--- src/rtl/div_unit.sv ---
// div_unit: iterative 32-bit integer divider (DIV, DIVU, REM, REMU).
// Restoring division, one quotient bit per clock. Divide-by-zero and
// signed overflow are resolved at accept time and skip the iteration phase.
module div_unit #(
  parameter int XLEN = 32
) (
  input  logic            clk,
  input  logic            rst,
  input  logic            start,
  input  logic [1:0]      op,
  input  logic [XLEN-1:0] A,
  input  logic [XLEN-1:0] B,
  output logic            busy,
  output logic            done,
  output logic [XLEN-1:0] D
);

  typedef enum logic [1:0] {
    IDLE = 2'd0,
    CALC = 2'd1,
    DONE = 2'd2
  } state_t;

  localparam logic [4:0]      LastIter = 5'd31;
  localparam logic [XLEN-1:0] AllOnes  = '1;
  localparam logic [XLEN-1:0] MinInt   = {1'b1, {(XLEN-1){1'b0}}};

  state_t          r_state;
  logic [4:0]      r_cnt;
  logic [XLEN-1:0] r_rem;
  logic [XLEN-1:0] r_quo;
  logic [XLEN-1:0] r_div;
  logic            r_negQ;
  logic            r_negR;
  logic            r_isRem;
  logic            r_busy;
  logic            r_done;
  logic [XLEN-1:0] r_d;

  // op[0] selects unsigned, op[1] selects remainder
  logic            w_signed;
  logic            w_isRem;
  logic [XLEN-1:0] w_magA;
  logic [XLEN-1:0] w_magB;
  logic            w_divZero;
  logic            w_ovf;

  assign w_signed  = ~op[0];
  assign w_isRem   = op[1];
  assign w_magA    = (w_signed && A[XLEN-1]) ? (~A + 1'b1) : A;
  assign w_magB    = (w_signed && B[XLEN-1]) ? (~B + 1'b1) : B;
  assign w_divZero = (B == '0);
  assign w_ovf     = w_signed && (A == MinInt) && (B == AllOnes);

  // One restoring step: the 33-bit partial remainder is the previous
  // remainder shifted left with the next dividend bit; a clear borrow
  // bit in the trial difference means the divisor fits.
  logic [XLEN:0]   w_shift;
  logic [XLEN:0]   w_diff;
  logic            w_fits;
  logic [XLEN-1:0] w_remNext;
  logic [XLEN-1:0] w_quoNext;
  logic [XLEN-1:0] w_result;

  assign w_shift   = {r_rem, r_quo[XLEN-1]};
  assign w_diff    = w_shift - {1'b0, r_div};
  assign w_fits    = ~w_diff[XLEN];
  assign w_remNext = w_fits ? w_diff[XLEN-1:0] : w_shift[XLEN-1:0];
  assign w_quoNext = {r_quo[XLEN-2:0], w_fits};
  assign w_result  = r_isRem ? (r_negR ? (~w_remNext + 1'b1) : w_remNext)
                             : (r_negQ ? (~w_quoNext + 1'b1) : w_quoNext);

  // Control FSM and datapath: accept requests, iterate, publish result.
  always_ff @(posedge clk or posedge rst) begin
    if (rst) begin
      r_state <= IDLE;
      r_cnt   <= '0;
      r_rem   <= '0;
      r_quo   <= '0;
      r_div   <= '0;
      r_negQ  <= 1'b0;
      r_negR  <= 1'b0;
      r_isRem <= 1'b0;
      r_busy  <= 1'b0;
      r_done  <= 1'b0;
      r_d     <= '0;
    end else begin
      case (r_state)
        IDLE, DONE: begin
          r_done  <= 1'b0;
          r_state <= IDLE;
          if (start) begin
            if (w_divZero) begin
              r_d     <= w_isRem ? A : AllOnes;
              r_done  <= 1'b1;
              r_state <= DONE;
            end else if (w_ovf) begin
              r_d     <= w_isRem ? '0 : MinInt;
              r_done  <= 1'b1;
              r_state <= DONE;
            end else begin
              r_rem   <= '0;
              r_quo   <= w_magA;
              r_div   <= w_magB;
              r_negQ  <= w_signed & (A[XLEN-1] ^ B[XLEN-1]);
              r_negR  <= w_signed & A[XLEN-1];
              r_isRem <= w_isRem;
              r_cnt   <= '0;
              r_busy  <= 1'b1;
              r_state <= CALC;
            end
          end
        end
        CALC: begin
          r_rem <= w_remNext;
          r_quo <= w_quoNext;
          r_cnt <= r_cnt + 5'd1;
          if (r_cnt == LastIter) begin
            r_d     <= w_result;
            r_busy  <= 1'b0;
            r_done  <= 1'b1;
            r_state <= DONE;
          end
        end
        default: begin
          r_busy  <= 1'b0;
          r_done  <= 1'b0;
          r_state <= IDLE;
        end
      endcase
    end
  end

  assign busy = r_busy;
  assign done = r_done;
  assign D    = r_d;

endmodule
--- config.mk ---
export PLATFORM = ihp-sg13g2
export DESIGN_NAME = div_unit
export DESIGN_NICKNAME = d
export VERILOG_FILES = /design/src/rtl/div_unit.sv
export SDC_FILE = /design/constraint.sdc
export NUM_CORES = 1
export LEC_CHECK = 0
export ABC_AREA = 1
export BUFFER_PORTS_ARGS = -buffer_cell sg13g2_buf_1
export CAP_MARGIN = 20
export CORE_MARGIN = 22
export CORE_UTILIZATION = 45
export DETAILED_ROUTE_END_ITERATION = 10
export HOLD_SLACK_MARGIN = 0.03
export PLACE_DENSITY = 0.62
export SKIP_LAST_GASP = 1
export SYNTH_ARGS = -nofsm -noshare
export SYNTH_HDL_FRONTEND = slang
export SYNTH_SLANG_ARGS = --single-unit
--- constraint.sdc ---
create_clock -name clk -period 10.4 [get_ports clk]
set_input_delay 0.52 -clock clk [delete_from_list [all_inputs] [get_ports clk]]
set_output_delay 0.52 -clock clk [all_outputs]
set_load 0.01 [all_outputs]
==> results of run 1 <==
[metrics by stage]
step / total power, uW / cell area (um^2) / utilization / hold WS (ns) / cells
floorplan: 2330 / 19000 / - / 0.247 / 1573
global placement: 2740 / 20000 / 0.477 / 0.254 / 1713
detailed placement: 2760 / 20000 / 0.477 / 0.253 / 1713
CTS: 3440 / 21500 / 0.515 / 0.262 / 1773
global route: 3690 / 21500 / 0.515 / 0.271 / 1773
finish: 3430 / 21500 / 0.515 / 0.265 / 1773
[layout by cell type (no fill, tap or decap), types with 3 or more instances in the layout]
| cell type | n |
|---|---|
| sg13g2_a21o_1 | 15 |
| sg13g2_a21oi_1 | 119 |
| sg13g2_a221oi_1 | 18 |
| sg13g2_a22oi_1 | 6 |
| sg13g2_and2_1 | 17 |
| sg13g2_and3_1 | 9 |
| sg13g2_buf_1 | 208 |
| sg13g2_buf_16 | 16 |
| sg13g2_buf_8 | 33 |
| sg13g2_dfrbpq_1 | 139 |
| sg13g2_inv_1 | 221 |
| sg13g2_nand2_1 | 299 |
| sg13g2_nand2_2 | 18 |
| sg13g2_nand2b_1 | 27 |
| sg13g2_nand3_1 | 81 |
| sg13g2_nand3b_1 | 23 |
| sg13g2_nand4_1 | 15 |
| sg13g2_nor2_1 | 185 |
| sg13g2_nor2b_1 | 15 |
| sg13g2_nor3_1 | 42 |
| sg13g2_nor3_2 | 3 |
| sg13g2_nor4_1 | 5 |
| sg13g2_o21ai_1 | 155 |
| sg13g2_or2_1 | 3 |
| sg13g2_xnor2_1 | 74 |
| sg13g2_xor2_1 | 22 |
[logic make-up (layout without fill, tap and decap cells)]
kind of cell    count (synthesis)  after routing  share of synthesized area
flops                         139            139                      0.359
buf+inv                       280            480                     0.0880
compound gates                313            313                      0.158
xor+xnor                       96             96                     0.0734
simple gates                  744            744                      0.321
mux                             1              1                   0.000956
[flip-flops by register name (all words and copies together) (netlist names)]
| name | count |
|---|---|
| done | 1 |
| r_negR | 1 |
| r_cnt | 5 |
| r_div | 32 |
| D | 32 |
| r_quo | 32 |
| busy | 1 |
| r_isRem | 1 |
| r_rem | 32 |
| r_state | 1 |
| r_negQ | 1 |
[cell type report]
class	count	area [um^2]
clock inverter	11	59.9
timing repair buffer	208	1510
multi-input combinational	1154	10500
inverter	212	1160
fill	2594	20300
sequential	139	6810
clock buffer	49	1500
[worst max-delay path: cells and delay by family (launching register included)]
| family | cells | cell delay (ns) |
|---|---|---|
| buffers and inverters | 2 | 0.21 |
| AND/OR/NAND/NOR | 37 | 3.74 |
| flip-flops | 1 | 0.19 |
| XOR/XNOR | 1 | 0.15 |
| AO/OA/AOI/OAI | 4 | 0.61 |
[path summary, 6_finish.rpt]
| check | start | to | slack, ns | depth (start not counted) |
|---|---|---|---|---|
| worst max register to register | r_div[0] | D[23] | 5.37 | 44 |
| min in group asynchronous | rst | r_div[16] | 0.53 | 2 |
| worst min register to register | r_state[0] | busy | 0.26 | 1 |
| max in group asynchronous | rst | D[20] | 7.97 | 9 |
| worst min-delay path | r_state[0] | busy | 0.26 | 1 |
| worst max-delay path | r_div[0] | D[23] | 5.37 | 44 |
[per-layer routing]
layer | share of wire | GRT usage
Metal3 | 0.43 | 0.143
Metal5 | 0 | 0
Metal4 | 0.029 | 0.00113
Metal2 | 0.54 | 0.241
[report_power, final]
part,switching [uW],internal (uW),total (uW)
combinational,1020,558,1580
sequential,115,1070,1190
clock,205,459,665
==> results.toml, run 1 <==
[clock_tree]
ctsHtreeMaxLevel = 5
cts_hold_repair.buffers = 0
clkLatencyLatePin_ns = 0.38
post-cts-setup-buffers = 0
clock_tree.buffer_depth = 3
cts_tree = "built"
cts_resized = 0
path_clk_slew_ns = 0.03
cts-root-buf = "sg13g2_buf_8"
clkSinkCount = 139
cts-buffers-inserted = 49

[routing]
vias_per_cell = 5.99
post_drt_wl_per_cell_um = 24.5
via_count = 10624
drt-initial-drc-count = 523
drt-total-wl_um = 43400
detailroute.wirelength.metal4_um = 1260
drt_drc = 0
antenna_left = 0
drt-metal2-wl_um = 23600
detailroute.wirelength.metal3_um = 18600
drt_pre_antenna_iters = 5

[setup_path]
crit_path_max_fanout = 8
timing.critical_path.mode_cell = "sg13g2_nand2_2"
crit_path_category = "reg2reg"
timing.critical_path.to_type = "register"
worst-endpoint-arrival_ns = 5.28
critical-path-max-stage-delay_ns = 0.30
worstPathRequired_ns = 10.65
critical_path.slowest_cell = "sg13g2_nand4_1"
worst_setup_path_start_kind = "register"

[cells_and_area]
syn_to_final_growth_pct = 13.5
nets = 1833
ratio_of_cells_with_drive_above_1_in_the_final_layout = 0.0417
insertedDiodeCount = 0

[outcome]
run_status = "complete, but fails checks"
violations = "fanout limit"

[placed_design]
placer_congestion_estimate = 0.498
preCtsSetupSlack_ns = 5.04
port_buffers = 102
detailed_place_hpwl_um = 34900

[timing]
timing_hold_violations_final = 0
timing.slew.headroom = 0.722
fanout_violations = 1
final_slew_violations = 0
clock.fmax_mhz = 199
timing.setup.tns_ns = 0
worst-slew-pin-transition_ns = 0.697
final_setup_violation_count = 0
fin_crit_sh = 0.484
timing.clock.skew_ns = 0.0116
setup_repair_after_global_routing_missed_its_margin = "false"
timing.final.crit_period_ns = 5.03
pnr_worst_setup_slack_ns = 5.37

[worst_hold_path]
hold_path.class = "reg2reg"

[synth]
top_area_cell_type_share_of_the_netlist_area = 0.359
count_of_cell_types_in_the_netlist = 30
yosysMostFrequentCell = "sg13g2_nand2_1"
synth.net_count = 1642
synth_area_per_cell_um2 = 12.1
synth.largest_area_cell = "sg13g2_dfrbpq_1"
ys_dominant_reg_cell = "sg13g2_dfrbpq_1"
synthesis.instances = 1573
ys_top_cells_by_count = "299 x sg13g2_nand2_1, 210 x sg13g2_inv_1, 185 x sg13g2_nor2_1, 155 x sg13g2_o21ai_1, 139 x sg13g2_dfrbpq_1"
synth_area_leaders = "sg13g2_dfrbpq_1 36%, sg13g2_nand2_1 11%, sg13g2_o21ai_1 7.4%"
yosysWarningCount = 1
yosysSeqAreaShare = 0.359
mappedNetlistArea_um2 = 19000
synth_seq_cells = 139

[floorplan]
die-width_um = 249
rows = 54
die_height_um = 249
design.die.area_um2 = 62200
number_of_tapcells = 0
core_area_um2 = 41800
num_io_pins = 103
initial_core_util = 0.454

[pwr]
power_leakage_uw = 1.35
power_density_nw_per_um2 = 159
peak_supply_drop_v = 0.00305

[global_routing]
globalRouteOverflowTotal = 0
grt_antenna_before_repair = 0
via_count_of_the_first_global_routing_pass = 10635
grt_use_total = 0.0935
grt_first_pass_wirelength_um = 68900
grt_max_degree = 17

[flow_run]
max-cap-violations = 0
No activity file was read; power rests on OpenSTA's default activity.
==> run 2, diff against run 1 <==
==> constraint.sdc (replaced) <==
create_clock -name clk -period 5.3 [get_ports clk]
set_input_delay 0.265 -clock clk [delete_from_list [all_inputs] [get_ports clk]]
set_output_delay 0.265 -clock clk [all_outputs]
set_load 0.01 [all_outputs]
==> results.toml, run 2 (synthesis gave the netlist of run 1 again) <==
[setup_path]
critical_path.slowest_cell = "sg13g2_nor2_1"
timing.critical_path.mode_cell = "sg13g2_nor2_1"
crit_path_category = "in2reg"
critical-path-max-stage-delay_ns = 0.41
crit_path_max_fanout = 8
timing.critical_path.to_type = "register"
worst_setup_path_start_kind = "input port"
worst-endpoint-arrival_ns = 5.00
worstPathRequired_ns = 5.53

[cells_and_area]
nets = 1855
syn_to_final_growth_pct = 14.5
layout.cells.most_common = "sg13g2_nand2_1"
fin_util = 0.519
final_cell_mix = "299 x sg13g2_nand2_1, 226 x sg13g2_buf_1, 220 x sg13g2_inv_1"
n_fill_cell = 2577
ratio_of_cells_with_drive_above_1_in_the_final_layout = 0.0440
fin_cells = 1795
insertedDiodeCount = 0
finalInstanceArea_um2 = 21700

[routing]
drt-initial-drc-count = 544
drt_pre_antenna_iters = 4
vias_per_cell = 5.85
drt-total-wl_um = 43300
drt_drc = 0
via_count = 10509
post_drt_wl_per_cell_um = 24.1
antenna_left = 0

[timing]
fin_crit_sh = 0.900
timing.slew.headroom = 0.769
fanout_violations = 1
final.hold.worst_slack_ns = 0.0957
clock.fmax_mhz = 210
timing.clock.skew_ns = 0.00765
final_slew_violations = 0
final_setup_violation_count = 0
worst-slew-pin-transition_ns = 0.579
timing.final.crit_period_ns = 4.77
timing_hold_violations_final = 0

[pwr]
design_power_total_uw = 6760
power_density_nw_per_um2 = 311
peak_supply_drop_v = 0.0108
power_leakage_uw = 1.34

[global_routing]
grt_first_pass_wirelength_um = 68500
grt_use_total = 0.0933
via_count_of_the_first_global_routing_pass = 10585
grt_antenna_before_repair = 0
grt_max_degree = 17
globalRouteOverflowTotal = 0

[clock_tree]
clkLatencyLatePin_ns = 0.37
path_clk_slew_ns = 0.03
clock_tree.buffer_depth = 3
cts-root-buf = "sg13g2_buf_8"
ctsHtreeMaxLevel = 5
clkSinkCount = 139
cts-buffers-inserted = 49
cts_tree = "built"

[placed_design]
detailed_place_hpwl_um = 35000
placedCellCount = 1727
port_buffers = 102
dpl-instance-area_um2 = 20100
placer_congestion_estimate = 0.497

[floorplan]
die-width_um = 249
number_of_tapcells = 0
core_area_um2 = 41800
design.die.area_um2 = 62200
num_io_pins = 103
initial_core_util = 0.454
rows = 54
die_height_um = 249

[outcome]
violations = "fanout limit"
run_status = "complete, but fails checks"

[worst_hold_path]
hold_path.class = "in2reg"

[flow_run]
max-cap-violations = 0
==> run 2: changes by cell type in the layout (fill, tap and decap cells not counted), sizes merged <==
cell  before  now
buf      257  279
==> run 2: path summary, 6_finish.rpt <==
kind,start,to,slack [ns],cells past startpoint
min reg2reg,r_state[0],busy,0.28,1
min in group asynchronous,rst,D[4],0.21,2
max in group asynchronous,rst,r_rem[26],3.92,7
max,A[0],r_rem[31],0.53,41
max reg2reg,r_div[0],D[30],0.55,50
min,op[1],r_isRem,0.1,3
==> run 2: layout make-up <==
cell class                      count  area [um^2]  area share
Multi-Input combinational cell   1154        10500       0.483
Sequential cell                   139         6810       0.313
Timing Repair Buffer              230         1690      0.0778
Clock buffer                       49         1500      0.0692
Inverter                          212         1160      0.0534
Clock inverter                     11         59.9     0.00276
==> run 2: report_power, final <==
| group | total [uW] | switching (uW) | internal, uW |
|---|---|---|---|
| Clock | 1300 | 399 | 900 |
| Sequential | 2330 | 227 | 2110 |
| Combinational | 3130 | 2000 | 1120 |
| Total | 6760 | 2630 | 4130 |
==> run 2: stage by stage <==
| stage | worst slack, ns | setup TNS, ns |
|---|---|---|
| finish | 0.528 | 0 |
| global route | -0.0164 | -0.0397 |
| CTS | 0.449 | 0 |
| detailed placement | 0.243 | 0 |
| global placement | 0.351 | 0 |
| floorplan | 1.25 | 0 |
==> run 2: timing repair <==
action | 4_1_cts | 5_1_grt
setup buffers | 0 | 8
hold buffers | 0 | 0
setup endpoints to repair | 0 | 14
resized for setup | 0 | 1
==> run 2: per-layer routing <==
layer   vias up  GRT usage  routed length, um
Metal5        -          0                 23
Metal4        5    0.00177               1150
Metal3      190      0.145              18400
Metal2     4696      0.237              23800
Metal1     5618          -                  -
==> run 2: worst max-delay path: cells and delay by family <==
kind / cells / cell delay, ns
AND/OR/NAND/NOR: 28 / 3.57
buffers and inverters: 11 / 1.03
AO/OA/AOI/OAI: 2 / 0.12
